$ cat config.mk
export PLATFORM = ihp-sg13g2
export DESIGN_NAME = hazard_stall_ctrl
export DESIGN_NICKNAME = d
export VERILOG_FILES = /design/src/rtl/hazard_stall_ctrl.sv
export SDC_FILE = /design/constraint.sdc
export NUM_CORES = 1
export LEC_CHECK = 0
export BUFFER_PORTS_ARGS = -buffer_cell sg13g2_buf_1
export CAP_MARGIN = 10
export CORE_UTILIZATION = 48
export DETAILED_ROUTE_END_ITERATION = 8
export PLACE_DENSITY = 0.78
export SKIP_LAST_GASP = 1
export SLEW_MARGIN = 20
export SYNTH_ARGS = -nofsm -noshare
export SYNTH_HDL_FRONTEND = slang
export SYNTH_SLANG_ARGS = --single-unit
export TNS_END_PERCENT = 100
$ cat constraint.sdc
create_clock -name clk -period 1.54 [get_ports clk]
set_clock_uncertainty 0.2 [all_clocks]
set_input_delay 0.154 -clock clk [delete_from_list [all_inputs] [get_ports clk]]
set_output_delay 0.154 -clock clk [all_outputs]
set_load 0.005 [all_outputs]
$ cat src/rtl/hazard_stall_ctrl.sv
// hazard_stall_ctrl
// Stall/flush side of the xgriscv hazard logic. It covers the cases that
// forwarding cannot: load-use, pending MDU writes (RAW and WAW), the single
// MDU being occupied, data-memory wait states and taken-branch redirects.
// It also keeps a one-entry MDU scoreboard, a saturating count of fetch-stall
// cycles and a sticky flag for an MDU that stays busy too long.
module hazard_stall_ctrl #(
  parameter int CNT_W       = 16,
  parameter int MDU_TIMEOUT = 64,
  parameter int RFIDX_WIDTH = 5
) (
  input  logic                   clk,
  input  logic                   rstn,
  input  logic [RFIDX_WIDTH-1:0] rs1D,
  input  logic [RFIDX_WIDTH-1:0] rs2D,
  input  logic [RFIDX_WIDTH-1:0] rdD,
  input  logic                   regwriteD,
  input  logic                   mdu_startD,
  input  logic [RFIDX_WIDTH-1:0] rdE,
  input  logic                   regwriteE,
  input  logic                   memreadE,
  input  logic                   mdu_startE,
  input  logic                   branch_takenE,
  input  logic                   dmem_reqM,
  input  logic                   dmem_ready,
  input  logic                   mdu_done,
  output logic                   stallF,
  output logic                   stallD,
  output logic                   stallE,
  output logic                   stallM,
  output logic                   flushD,
  output logic                   flushE,
  output logic                   flushW,
  output logic                   mdu_busy,
  output logic [CNT_W-1:0]       stall_cycles,
  output logic                   mdu_timeout
);

  // The busy counter only has to reach MDU_TIMEOUT, then it parks there.
  localparam int            BW       = $clog2(MDU_TIMEOUT + 1);
  localparam logic [BW-1:0] BUSY_MAX = BW'(MDU_TIMEOUT);
  localparam logic [BW-1:0] BUSY_ONE = BW'(1);

  logic [RFIDX_WIDTH-1:0] pend_rd;
  logic [BW-1:0]          busy_cnt;
  logic                   memw;
  logic                   lu;
  logic                   sb;
  logic                   st;
  logic                   accept;

  // Hazard conditions. mdu_done is folded into sb/st so that a result that is
  // written back this cycle releases the dependent D instruction at once
  // (the register file is write-through).
  assign memw = dmem_reqM & ~dmem_ready;
  assign lu   = memreadE & regwriteE & (rdE != '0) & ((rdE == rs1D) | (rdE == rs2D));
  assign sb   = mdu_busy & ~mdu_done & (pend_rd != '0) &
                ((pend_rd == rs1D) | (pend_rd == rs2D) | (regwriteD & (pend_rd == rdD)));
  assign st   = mdu_startD & ((mdu_busy & ~mdu_done) | mdu_startE);

  // An MDU op in E is only handed over when E actually advances.
  assign accept = mdu_startE & ~stallE;

  // Prioritised stall/flush decode: a memory wait freezes everything (and holds
  // any branch in E until the access finishes), a redirect beats data hazards
  // because the D instruction is wrong-path anyway, otherwise data hazards
  // insert a bubble into E.
  always_comb begin
    stallF = 1'b0;
    stallD = 1'b0;
    stallE = 1'b0;
    stallM = 1'b0;
    flushD = 1'b0;
    flushE = 1'b0;
    flushW = 1'b0;
    if (memw) begin
      stallF = 1'b1;
      stallD = 1'b1;
      stallE = 1'b1;
      stallM = 1'b1;
      flushW = 1'b1;
    end else if (branch_takenE) begin
      flushD = 1'b1;
      flushE = 1'b1;
    end else if (lu | sb | st) begin
      stallF = 1'b1;
      stallD = 1'b1;
      flushE = 1'b1;
    end
  end

  // One-entry MDU scoreboard with busy-age tracking. A new accept wins over a
  // simultaneous completion; the timeout flag is sticky until reset.
  always_ff @(posedge clk or negedge rstn) begin
    if (!rstn) begin
      mdu_busy    <= 1'b0;
      pend_rd     <= '0;
      busy_cnt    <= '0;
      mdu_timeout <= 1'b0;
    end else if (accept) begin
      mdu_busy <= 1'b1;
      pend_rd  <= rdE;
      busy_cnt <= '0;
    end else if (mdu_busy) begin
      if (busy_cnt != BUSY_MAX) begin
        busy_cnt <= busy_cnt + BUSY_ONE;
      end
      if (busy_cnt == BUSY_MAX - BUSY_ONE) begin
        mdu_timeout <= 1'b1;
      end
      if (mdu_done) begin
        mdu_busy <= 1'b0;
      end
    end
  end

  // Saturating count of cycles in which fetch was held.
  always_ff @(posedge clk or negedge rstn) begin
    if (!rstn) begin
      stall_cycles <= '0;
    end else if (stallF && (stall_cycles != '1)) begin
      stall_cycles <= stall_cycles + CNT_W'(1);
    end
  end

endmodule

Word-level counts from Yosys, hierarchy flattened
Index checks and enable logic that the tools add are counted.
W data, S select, Z words.
{"block": "word_totals", "ff_bits": 30, "word_cells": 56}
{"block": "classes", "add_sub_neg": 2, "n_eq_ne": 8, "mux": 14, "bitwise_logic": 20, "reduce_logical": 7}
{"operator": "$eq A5 B5 Y1", "count": 5}
{"operator": "$mux W7", "count": 3}
{"operator": "$add A16 B1 Y16 const B", "count": 1}
{"operator": "$ne A16 B16 Y1 const B", "count": 1}
{"operator": "$mux W1", "count": 11}
{"operator": "$and A1 B1 Y1", "count": 10}
{"operator": "$reduce_bool A5 Y1", "count": 2}
{"operator": "$add A7 B1 Y7 const B", "count": 1}
{"operator": "$eq A7 B6 Y1 const B", "count": 1}
{"operator": "$ne A7 B7 Y1 const B", "count": 1}
{"operator": "$or A1 B1 Y1", "count": 6}
{"operator": "$not A1 Y1", "count": 4}
{"operator": "$reduce_bool A2 Y1", "count": 2}
{"operator": "$reduce_and A3 Y1", "count": 1}
{"operator": "$reduce_and A2 Y1", "count": 1}
{"operator": "$logic_and A1 B1 Y1", "count": 1}

Depth between registers and ports, before layout
Gate-level depths: netlist (run 1).
{"block": "logic_depth", "ltp_word": 10, "ltp_mapped": 9}

Worst setup path after synthesis (run 1)
OpenSTA, ideal clock, no wires.
{"block": "synth_timing", "path_kind": "reg-to-reg", "startpoint": "reg stall_cycles[2]", "endpoint": "reg stall_cycles[12]", "t_arrival_ns": 1.161, "path_slack_ns": 0.051, "path_stages_with_launch": 10, "path_buffers": 2, "path_cell_list": "dfrbpq_1 > and4_1 > nand4_1 > buf_4 > nor3_2 > nand2_1 > o21ai_1 > buf_8 > nor3_1 > xor2_1"}
{"block": "synth_via", "elab_chain_cells": 2}
{"item": "start, declared", "line_no": "35", "text": "output logic [CNT_W-1:0] stall_cycles,"}
{"item": "start signal, assigned", "line_no": "122", "text": "stall_cycles <= stall_cycles + CNT_W'(1);"}
{"item": "branches (longest 2 deep; another with $add A16 B1 Y16)"}
Several ways; the timed one is not identified.
A chain may end at the register's enable or synchronous reset.

Worst setup path after layout (run 1)
{"block": "layout_timing", "startpoint": "reg pend_rd[3]", "endpoint": "reg stall_cycles[5]"}
{"block": "layout_via", "elab_chain_cells": 10}
{"item": "start, declared", "line_no": "44", "text": "logic [RFIDX_WIDTH-1:0] pend_rd;"}
{"item": "start signal, assigned", "line_no": "102", "text": "pend_rd <= rdE;"}
{"item": "$eq A5 B5 Y1", "line_no": "58", "text": "((pend_rd == rs1D) | (pend_rd == rs2D) | (regwriteD & (pend_rd == rdD)));"}
{"item": "$or A1 B1 Y1 / $and A1 B1 Y1 (equally long branches)", "line_no": "58"}
{"item": "$or A1 B1 Y1", "line_no": "58"}
{"item": "$and A1 B1 Y1 (*)", "line_no": "57", "text": "assign sb = mdu_busy & ~mdu_done & (pend_rd != '0) &"}
{"item": "$or A1 B1 Y1 (*) (2 in a row)", "line_no": "85", "text": "end else if (lu | sb | st) begin"}
{"item": "$mux W1 (*)", "line_no": "85"}
{"item": "$mux W1 (*)", "line_no": "82", "text": "end else if (branch_takenE) begin"}
{"item": "$mux W1 (*)", "line_no": "76", "text": "if (memw) begin"}
{"item": "$logic_and A1 B1 Y1 (*)", "line_no": "121", "text": "end else if (stallF && (stall_cycles != '1)) begin"}
Mark *: on every way between the ends. The rest lies on a longest branch, timed or not.

==> flow_results.org, run 1 <==
** Critical path
- Worst-path cell with the longest stage delay :: dfrbpq_2
- The signal on the critical path passes through buf_1 -> nor4_2 -> a21o_1 -> nand2b_1 -> a21oi_2 -> o21ai_1 -> buf_4 -> nor3_2 -> xor2_1.
- STA classifies the critical path endpoint as a flip-flop.
- Maximum fanout encountered on the critical timing path :: 8
- Total buffers and inverters traversed by the critical path :: 2
- Data arrives at the worst endpoint at 1470 ps.
- The critical path in this run is classified as reg -> reg.
- Crit path max-delay family :: compound AO/OA/AOI/OAI gates
- Startpoint type of the worst setup path :: flip-flop
- Crit-path max cell delay :: between 200 and 250 ps
- Register-to-Register Setup Slack :: -40 ps
- Worst EP required :: ~1400 ps

** Clock network
- For this design, the sink count on the clock tree is 30.
- Clock root buffer master :: buf_4
- CTS built an H-tree with a depth of 3.
- Source-to-sink clock delay at the later pin of the worst-skew pair :: between 200 and 250 ps
- TritonCTS built the clock tree.
- Clock tree synthesis inserted a total of 9 buffers.
- After clock tree synthesis, the clock-pin slew on the worst setup and hold paths is 40 ps.
- The clock passes through at most 2 buffers.

** Synth
- Among all flip-flop cells after synthesis, the most frequent one is dfrbpq_1.
- Cells taking the most area after synthesis :: dfrbpq_1, xor2_1, xnor2_1, nor2_1, mux2_1
- The number of nets in the synthesized netlist is 212.
- Summing the areas of all compound-gate instances in the mapped netlist gives roughly 4.3% of the synthesized area.
- Cell type contributing the most total cell area after synthesis :: dfrbpq_1
- After synthesis the cells add up to around 3200 µm².
- Multiplexer fraction of the synthesized cell area :: under 10%
- For this run, the number of Yosys warnings is 1.
- The synthesized netlist devotes about a fifth of its cell area to simple gates.
- The number of different library cells used by synthesis comes to 28.
- Combinational family with the most area after synthesis :: simple AND/OR/NAND/NOR gates
- A synthesized cell averages 17.4 µm².
- Register area share after synthesis :: 46.6%
- After technology mapping, the gate count stands at around 180.
- XOR/XNOR Fraction of Synth Area :: 20.7%
- Flop and latch count out of synthesis :: 30
- The share of synthesized area in the top cell type comes to a little under half.

** Place
- In this run the tool buffered the top-level ports with 55 buffer cells.
- Placed Area :: around 3700 µm²
- Total half-perimeter wirelength after legalization and detailed placement :: 4910 µm
- At the end of routability-driven placement, the weighted congestion stood at ~0.55.

** Timing
- Least setup slack across all paths after layout :: -41.6 ps
- Setup repair after global routing could not meet its margin everywhere.
- In this run the tightest slew margin relative to its limit is 89.8%.
- Upper clock frequency limit :: roughly 630 MHz
- Number of max-fanout violations in the final report :: 0
- Of the available clock period, the critical path in the final layout requires 103%.
- Final number of setup-violating endpoints :: 12
- Endpoints failing hold :: 0
- Subtracting the final worst setup slack from the clock period gives between 1500 and 2000 ps.
- At the pin with the least slew margin, the transition time is about 260 ps.
- The number of max-slew violations in the final report is 0.
- Setup_tns :: -267 ps

** Floorplanning
- 56 I/O pins were placed.
- Row generation in the floorplan step produced 21 rows.
- Die outline height :: about 120 µm
- Core Region :: between 6000 and 7000 µm²
- Width of the die :: roughly 120 µm
- Starting utilization of the core area :: 49.2%
- The flow inserted 0 tap cells.
- Total die area :: 13500 µm²

** Drt
- Using the TritonRoute via totals, the vias-per-cell ratio works out to around 5.4.
- Summed over all nets, wire length on Metal4 after detailed routing comes to between 50 and 60 µm.
- Detailed-route wire length :: approximately 6200 µm
- For this block, the via count after detailed routing is ~1500.
- The detailed router put a total of approximately 3600 µm of wire on Metal2.
- Remaining DRCs :: 0
- DR iter-0 viols :: between 50 and 60
- Number of iterations in the first detailed-routing pass :: 4
- Final routed wire length divided by cell count :: ~22 µm
- Number of antenna-violating nets in the routed design :: 0
- The routed design uses ~2600 µm of Metal3 wire.

** Power
- IR drop worst, VDD :: 3.40 mV
- Power spread over the standard cell area amounts to between 500 and 600 nW/µm².
- Leakage power summed over all cells :: approximately 0.17 µW

** Layout
- The area growth from synthesis to layout is 27.2%.
- Final non-filler cell area :: about 4000 µm²
- Cells with a size suffix above 1 make up between 10% and 20% of the layout.
- Leaving out fill and tap cells, the most frequent cells in the layout are buf_1, xor2_1, dfrbpq_1, nor2_1, inv_1.
- After filler insertion, the fill cell instance count of the layout stands at ~330.
- Leading cell type in the layout, fill and taps excluded :: buf_1
- Final #Nets :: between 300 and 400
- The number of antenna diodes in the final layout is 0.

** Global route
- Summed over all layers, the global routing overflow is 0.
- Pin count of the biggest net entering global routing :: 9
- The number of antenna violations at the first check in global routing came to 0.
- Across every metal layer, demand over resource in global routing totals under 10%.
- Global-route wire length before repair :: approximately 10000 µm
- The number of global-route vias before repair was 1595.

** Worst hold path
- The path class of the tightest hold or removal check is in -> reg.

** Status
- The checks that failed: setup timing.
- Outcome :: finished with violations

** Run
- Maximum capacitance violations :: 0
## cells in the mapped netlist (3+ instances only)
master / count
a21oi_1: 4
buf_1: 4
dfrbpq_1: 30
inv_1: 12
mux2_1: 5
nand2_1: 7
nand2b_1: 5
nand3_1: 6
nand4_1: 5
nor2_1: 15
nor2_2: 6
nor3_1: 9
nor3_2: 3
nor4_1: 5
o21ai_1: 4
xnor2_1: 10
xor2_1: 35
## kinds of logic (layout without fill, tap and decap cells)
group,Yosys count,after routing
simple gates,70,70
buf+inv,18,118
compound gates,13,13
mux,5,5
xor+xnor,45,45
flops,30,30
## power breakdown
group	total, µW	switching, µW	internal (µW)
logic	424	212	212
clock network	397	180	217
registers	1270	54.6	1210
## state kept, by name (all words and copies together), names as in the netlist
signal	count
stall_cycles	16
busy_cnt	7
pend_rd	5
mdu_timeout	1
mdu_busy	1
## final cells by class
type                            count  area (µm²)  share of cell area [%]
Clock buffer                        9         131                    3.26
Clock inverter                      2        10.9                   0.272
Inverter                           12        65.3                    1.63
Multi-Input combinational cell    133        1590                    39.7
Sequential cell                    30        1480                    36.9
Timing Repair Buffer               95         733                    18.3
## per-stage QoR
stage	utilization (%)	hold WS, ps	total power, µW	instances	setup WS [ps]
global placement	58.2	78.6	1660	262	-55.3
floorplan	-	49.6	1490	181	50.7
global route	62.6	37.5	2190	281	-117
CTS	61.1	9.80	2080	274	-2.18
detailed placement	58.2	81.4	1670	262	-104
finish	62.6	0.877	2090	281	-41.6
## worst register-to-register path: stages, from the launching register on
cell	delay [ps]
dfrbpq_2	220
buf_1	90
nor4_2	120
a21o_1	150
nand2b_1	80
a21oi_2	40
o21ai_1	210
buf_4	200
nor3_2	50
xor2_1	100
## what timing repair did
| action | in CTS | in global routing |
|---|---|---|
| endpoints found under the setup margin | 14 | 17 |
| resized for setup | 8 | 8 |
| hold buffers | 1 | 0 |
| pin swaps | 5 | 11 |
| endpoints found under the hold margin | 1 | 0 |
| setup buffers | 0 | 7 |
## final timing paths
kind	depth (start not counted)	endpoint	start
worst max-delay path	9	stall_cycles[5]	pend_rd[3]
worst min-delay path	3	mdu_busy	mdu_done
worst max register to register	9	stall_cycles[5]	pend_rd[3]
worst min register to register	1	stall_cycles[7]	stall_cycles[7]
max in group asynchronous	2	busy_cnt[2]	rstn
min in group asynchronous	1	stall_cycles[13]	rstn
## per-layer routing
| metal | part of all wire, % | vias to the layer above | GRT usage, % |
|---|---|---|---|
| Metal2 | 57 | 670 | 17.2 |
| Metal5 | 0 | - | 0 |
| Metal1 | - | 822 | - |
| Metal4 | 0.82 | 0 | 0 |
| Metal3 | 42 | 14 | 9.54 |
No activity file was read; power rests on OpenSTA's default activity.
==> run 2, diff against run 1 <==
--- a/config.mk
+++ b/config.mk
@@ -9,7 +9,7 @@
 export CAP_MARGIN = 10
 export CORE_UTILIZATION = 48
 export DETAILED_ROUTE_END_ITERATION = 8
-export PLACE_DENSITY = 0.78
+export PLACE_DENSITY = 0.81
 export SKIP_LAST_GASP = 1
 export SLEW_MARGIN = 20
 export SYNTH_ARGS = -nofsm -noshare
==> flow_results.org, run 2 (synthesis gave the netlist of run 1 again) <==
** Timing
- The post-layout minimum cycle time was 1590 ps (+3.78 ps).
- RSZ-0062 raised after global routing :: yes
- Endpoints failing hold :: 0 (unchanged)
- Fin. max-slew vios :: 0 (unchanged)
- Least setup slack across all paths after layout :: -45.4 ps (-3.78 ps)
- Upper clock frequency limit :: 631 MHz (-0.24%)
- Final critical-path share of the clock period :: 103% (+0.25 points)
- The total of endpoints with negative setup slack in the final report was 7 (-5).
- Number of max-fanout violations in the final report :: 0 (unchanged)
- The slew at the pin closest to its max-slew limit is 225 ps (-30.8 ps).
- Headroom to the max-slew limit :: 91.0% (+1.2 points)
- Tightest hold margin :: 36.7 ps (+35.8 ps)

** Critical path
- The data required time of the worst path came to 1430 ps (about the same).
- STA classifies the critical path endpoint as a flip-flop.
- Category of the critical setup timing path :: reg -> reg
- CP arrival :: 1470 ps (about the same)
- Maximum fanout encountered on the critical timing path :: 8 (unchanged)
- On the critical path, the stage with the largest delay is an instance of dfrbpq_2.
- Depth of the worst register-to-register path :: 10 (+1)
- Crit-path max cell delay :: 220 ps (about the same)
- Startpoint type of the worst setup path :: flip-flop
- The signal on the critical path passes through buf_8 -> xor2_1 -> nor3_1 -> a22oi_1 -> a21oi_2 -> o21ai_1 -> buf_4 -> buf_8 -> nor2_2 -> xor2_1.

** Global route
- The number of antenna violations at the first check in global routing is 0 (unchanged).
- Pin count of the biggest net entering global routing :: 9 (unchanged)
- The residual overflow from global routing was 0 (unchanged).
- Overall fraction of global-route tracks in use :: 6.54% (+0.11 points)
- The number of global-route vias before repair came to 1559 (-2.3%).
- The first-pass GRT wire length came to 10100 µm (+2.6%).

** Floorplanning
- Row count :: 21 (unchanged)
- The area of the placeable core was 6400 µm² (unchanged).
- The overall die height was 116 µm (unchanged).
- The top-level port count came to 56 (unchanged).
- The initial standard-cell utilization of the core is 49.2% (unchanged).
- Width of the die :: 116 µm (unchanged)
- Total die area :: 13500 µm² (unchanged)
- Total number of tap cells :: 0 (unchanged)

** Drt
- The number of DRC violations after detailed-routing iteration 0 was 62 (+11%).
- Number of iterations in the first detailed-routing pass :: 4 (unchanged)
- Remaining DRCs :: 0 (unchanged)
- Via count of the routed design :: 1502 (-0.27%)
- Number of antenna-violating nets in the routed design :: 0 (unchanged)
- The average wire length per cell after detail routing came to 22.3 µm (+1.1%).
- The total wire length is 6370 µm (+2.6%).
- Average via count per standard cell :: 5.27 (-1.7%)

** Clock network
- Clock sink count :: 30 (unchanged)
- Clock root buffer master :: buf_4
- The maximum root-to-sink buffer count is 2 (unchanged).
- Post-CTS clock slew at the launch and capture registers of the worst setup and hold paths :: 40 ps (about the same)
- TritonCTS buffer count :: 9 (unchanged)
- The H-tree depth reported by CTS was 3 (unchanged).
- TritonCTS built the clock tree.
- Source-to-sink clock delay at the later pin of the worst-skew pair :: 210 ps (about the same)

** Layout
- Layout-stage area growth over the synthesis result :: 29.9%
- Final core utilization :: 64.0% (+1.4 points)
- Final #Nets :: 316 (+1.3%)
- Layout fillers :: 326 (-1.8%)
- Fraction of layout instances using a drive strength above 1 :: 14.7% (+1.2 points)
- The number of inserted diodes came to 0 (unchanged).
- Register with the most flip-flops :: stall_cycles
- Final std cells w/o fill :: 285 (+1.4%)
- The area of all placed cells without fillers came to 4100 µm² (+2.2%).
- Leading cell type in the layout, fill and taps excluded :: buf_1
- Max FFs per register :: 16 (unchanged)
- In the final layout, the registers with the most flip-flops are stall_cycles: 16 flops, busy_cnt: 7 flops, pend_rd: 5 flops.
- The top cell types in the final layout, fill and taps aside, are buf_1, xor2_1, dfrbpq_1, nor2_1, inv_1.

** Power
- The total power after layout is 2100 µW (+0.87%).
- The ratio of total power to cell area was 514 nW/µm² (-1.3%).
- IR drop worst, VDD :: 4.15 mV (+22%)
- The leakage power of the design came to 0.167 µW (-2.0%).

** Place
- Placed Area :: 3760 µm² (+0.83%)
- Placed Cells :: 265 (+1.1%)
- The last weighted congestion value of the routability-driven placer was 0.509 (-7.0%).
- Number of input and output port buffers inserted :: 55 (unchanged)
- Total half-perimeter wirelength after legalization and detailed placement :: 5090 µm (+3.7%)

** Status
- The checks that failed: setup timing.
- The run finished, with violations left.

** Worst hold path
- Number of instances on the worst hold path :: 4 (+1)
- Path category of the worst min-delay check :: in -> reg

** Run
- Maximum capacitance violations :: 0 (unchanged)
[run 2: changes by cell type in the layout (fill, tap and decap cells not counted)]
cell,change
buf_8,+2
a21oi_1,-1
a21oi_2,+1
buf_1,+1
dlygate4sd3_1,+1
nor4_1,-1
nor4_2,+1
[run 2: where the power goes]
part           total, µW  internal [µW]  switching [µW]
registers           1270           1210            56.2
clock network        395            217             178
logic                442            223             218
total               2100           1650             453
[run 2: worst max-delay path: cells and delay by family, from the launching register on]
family | cells | cell delay (ps)
and+or+nand+nor | 2 | 70
buffers and inverters | 3 | 350
xor gates and xnor gates | 2 | 180
AOI/OAI and AO/OA | 3 | 440
DFF | 1 | 220
[run 2: path summary, 6_finish.rpt]
path / startpoint / end / slack, ps
min: rdE[4] / pend_rd[4] / 40
max in group asynchronous: rstn / stall_cycles[6] / 890
max reg2reg: pend_rd[3] / stall_cycles[3] / -50
min in group asynchronous: rstn / pend_rd[2] / 170
min reg2reg: stall_cycles[5] / stall_cycles[5] / 90
max: pend_rd[3] / stall_cycles[3] / -50
[run 2: repair_timing]
action                                  in CTS  in global routing
gates resized for setup                      7                 14
hold buffers                                 2                  0
setup buffers                                5                  3
endpoints found under the setup margin      10                 18
endpoints found under the hold margin        1                  0
pin swaps                                    8                  7
[run 2: per-stage QoR]
| step | worst slack [ps] | setup TNS [ps] |
|---|---|---|
| after floorplan | 50.7 | 0 |
| after global placement | -68.5 | -281 |
| after detailed placement | -97.4 | -568 |
| after CTS | -25.7 | -36.4 |
| after global routing | -127 | -1630 |
| final | -45.4 | -221 |
[run 2: cell type report]
cell class | count | area, µm² | area share [%]
clock buffer | 9 | 131 | 3.19
clock inverter | 2 | 10.9 | 0.266
inverter | 12 | 65.3 | 1.60
multi-input combinational | 133 | 1610 | 39.2
sequential | 30 | 1480 | 36.1
timing repair buffer | 99 | 804 | 19.6
[run 2: metal layers]
metal | GRT usage (%) | share of wire, % | wire length (µm)
Metal2 | 18.2 | 62 | 3960
Metal3 | 9.18 | 37 | 2350
Metal4 | 0 | 0.86 | 55
Metal5 | 0 | 0 | 0
==> run 3, diff against run 2 <==
--- a/config.mk
+++ b/config.mk
@@ -7,12 +7,12 @@
 export LEC_CHECK = 0
 export BUFFER_PORTS_ARGS = -buffer_cell sg13g2_buf_1
 export CAP_MARGIN = 10
-export CORE_UTILIZATION = 48
+export CORE_UTILIZATION = 45
 export DETAILED_ROUTE_END_ITERATION = 8
-export PLACE_DENSITY = 0.81
+export PLACE_DENSITY = 0.77
 export SKIP_LAST_GASP = 1
 export SLEW_MARGIN = 20
 export SYNTH_ARGS = -nofsm -noshare
 export SYNTH_HDL_FRONTEND = slang
 export SYNTH_SLANG_ARGS = --single-unit
-export TNS_END_PERCENT = 100
+export TNS_END_PERCENT = 1
==> flow_results.org, run 3 (synthesis gave the netlist of run 1 again) <==
** Critical path
- Category of the critical setup timing path :: reg -> out
- Startpoint type of the worst setup path :: flip-flop
- Worst EP required :: 1190 ps (-240 ps)
- The slack of the worst reg-to-reg path is -50 ps (about the same).
- Maximum fanout encountered on the critical timing path :: 4 (-4)
- Worst-path cell with the longest stage delay :: dfrbpq_2
- The data arrival at the endpoint of the critical path came to 1270 ps (-200 ps).
- The cell that appears most often on the critical path is buf_1.
- The peak per-stage delay on the critical path is 190 ps (-30 ps).
- Traced cell by cell, the critical path runs through buf_1 -> nor4_1 -> a21o_1 -> nand2b_1 -> a21oi_2 -> buf_1 -> or2_1 -> buf_2.
- The worst setup path is captured at an output pin.

** Timing
- Headroom to the max-slew limit :: 91.1% (+0.12 points)
- The post-layout minimum cycle time was 1630 ps (+41.5 ps).
- Least setup slack across all paths after layout :: -86.9 ps (-41.5 ps)
- Setup repair after global routing could not meet its margin everywhere.
- The summed negative setup slack over all endpoints is -483 ps (-262 ps).
- The share of the clock period used by the worst path was 106% (+2.7 points).
- The slew at the pin closest to its max-slew limit is 222 ps (-2.99 ps).
- Final number of setup-violating endpoints :: 13 (+6)
- The number of max-slew violations in the final report is 0 (unchanged).
- The number of hold violations in the final report is 0 (unchanged).
- The maximum clock rate was 615 MHz (-2.6%).
- Number of max-fanout violations in the final report :: 0 (unchanged)

** Drt
- Number of antenna-violating nets in the routed design :: 0 (unchanged)
- Final routed wire length divided by cell count :: 21.7 µm (-2.9%)
- Remaining DRCs :: 0 (unchanged)
- The via total after detailed routing is 1500 (-0.13%).
- Detailed-route wire length :: 6290 µm (-1.2%)
- Wire length the detailed router placed on Metal2 :: 3440 µm (-13%)
- Average via count per standard cell :: 5.17 (-1.9%)
- DR iter-0 viols :: 59 (-4.8%)
- The wire length on Metal4 is 75 µm (+36%).
- Number of iterations in the first detailed-routing pass :: 4 (unchanged)
- The wire length on Metal3 was 2770 µm (+18%).

** Status
- Failing checks :: setup timing
- Outcome :: finished with violations

** Floorplanning
- Die outline height :: 119 µm (+2.3%)
- The die boundary width came to 119 µm (+2.3%).
- The initial standard-cell utilization of the core came to 47.8% (-1.4 points).
- Total die area :: 14100 µm² (+4.6%)
- The number of well taps came to 0 (unchanged).
- The top-level port count came to 56 (unchanged).
- Row count :: 21 (unchanged)
- The area of the placeable core came to 6590 µm² (+3.0%).

** Layout
- The post-route non-filler standard cell count came to 290 (+1.8%).
- Final non-filler cell area :: 4070 µm² (-0.62%)
- Area used by multi-input combinational logic :: 1580 µm² (-1.8%)
- The largest registers in the layout are stall_cycles: 16 flops, busy_cnt: 7 flops, pend_rd: 5 flops.
- Antenna diodes :: 0 (unchanged)
- The net total in the final layout was 321 (+1.6%).
- Most used cells in the layout excluding fill and tap cells :: buf_1, xor2_1, dfrbpq_1, inv_1, nor2_1
- The number of flip-flops in the largest register was 16 (unchanged).
- The layout cell share with drive strength beyond 1 is 12.1% (-2.7 points).
- Layout-stage area growth over the synthesis result :: 29.1%
- stall_cycles holds more flip-flops than any other register.
- Leading cell type in the layout, fill and taps excluded :: buf_1
- Layout fillers :: 348 (+6.7%)
- Register area :: 1480 µm² (unchanged)

** Power
- Leakage power summed over all cells :: 0.177 µW (+6.1%)
- Power density of the placed cells :: 512 nW/µm² (-0.30%)
- The net switching fraction of the power is 21.0% (-0.51 points).
- Comb pwr share :: 20.5% (-0.5 points)
- Clock network power share :: 19.0% (+0.2 points)
- Cell-internal power :: 1650 µW (-0.27%)
- The power dissipated by switching net loads was 438 µW (-3.3%).
- IR drop worst, VDD :: 3.37 mV (-19%)
- The sequential cell fraction of total power is 60.5% (+0.3 points).

** Place
- Final weighted congestion of routability-driven global placement :: 0.541 (+6.2%)
- The post-place instance area came to 3790 µm² (+0.82%).
- Placed Cells :: 269 (+1.5%)
- The port buffer count was 55 (unchanged).
- The post-detailed-placement half-perimeter wirelength came to 4970 µm (-2.3%).

** Clock network
- The clock edge transition at the registers on the reported setup and hold paths was 40 ps (about the same).
- The root buffer cell chosen for the clock tree is buf_4.
- The clock latency on the worst-skew pair is 220 ps (about the same).
- The clock buffer count from CTS is 9 (unchanged).
- TritonCTS built the clock tree.
- Maximum root-to-sink buffer count :: 2 (unchanged)
- Clock sink count :: 30 (unchanged)
- Max H-tree Level :: 3 (unchanged)

** Global route
- Antenna violations before repair :: 0 (unchanged)
- Overall fraction of global-route tracks in use :: 6.34% (-0.19 points)
- Number of global-route vias before repair :: 1568 (+0.58%)
- The pin count of the biggest net entering global routing came to 9 (unchanged).
- The residual overflow from global routing is 0 (unchanged).
- The first-pass GRT wire length came to 9790 µm (-3.1%).

** Worst hold path
- Path category of the worst min-delay check :: in -> async

** Run
- The max-capacitance violation count was 0 (unchanged).
run 3: changes by cell type in the layout (fill, tap and decap cells not counted), sizes merged:
cell	delta
buf	+4
dlygate4sd3	+1
run 3: final cells by class:
type,count,share of cell area [%]
Clock buffer,9,3.21
Inverter,12,1.60
Multi-Input combinational cell,133,38.7
Sequential cell,30,36.3
Clock inverter,2,0.267
Timing Repair Buffer,104,19.8
run 3: stage by stage:
stage               hold WS (ps)  utilization, %  total power (µW)  setup WS [ps]
floorplan                   49.6               -              1490           50.7
global placement            78.9            57.5              1670          -36.0
detailed placement          91.8            57.5              1680          -52.5
CTS                         23.6            60.9              2090          -73.3
global route                18.7            61.7              2190           -199
finish                      23.8            61.7              2090          -86.9
run 3: power groups by stage:
stage,Sequential [µW],Clock (µW),Combinational (µW)
after floorplan,1290,0,202
after global placement,1270,0,398
after detailed placement,1270,0,408
after CTS,1270,405,419
after global routing,1270,440,481
final,1260,397,427
run 3: path summary, 6_finish.rpt:
check | from | endpoint | depth (start not counted)
worst min-delay path | rstn | stall_cycles[4] | 1
max in group asynchronous | rstn | stall_cycles[13] | 2
worst max-delay path | pend_rd[1] | stallD | 8
worst max register to register | pend_rd[1] | stall_cycles[1] | 10
worst min register to register | stall_cycles[7] | stall_cycles[7] | 1
min in group clk | rdE[4] | pend_rd[4] | 4
run 3: layer usage:
metal | vias up | share of wire [%] | track usage, %
Metal5 | - | 0 | 0
Metal3 | 19 | 44 | 10.1
Metal2 | 639 | 55 | 15.9
Metal1 | 842 | - | -
Metal4 | 0 | 1.2 | 0.0674
run 3: worst max-delay path, delay by kind of cell, from the launching register on:
family	cells	cell delay, ps
flip-flops	1	190
buffers and inverters	3	260
AND/OR/NAND/NOR	3	420
AO/OA/AOI/OAI	2	200
run 3: timing repair:
item                                   CTS  global route
setup buffers                            2             6
gates resized for setup                  9             2
hold buffers                             3             0
endpoints found under the hold margin    2             0
setup endpoints to repair               11            18
gates cloned                             0             0
pin swaps                                3             7
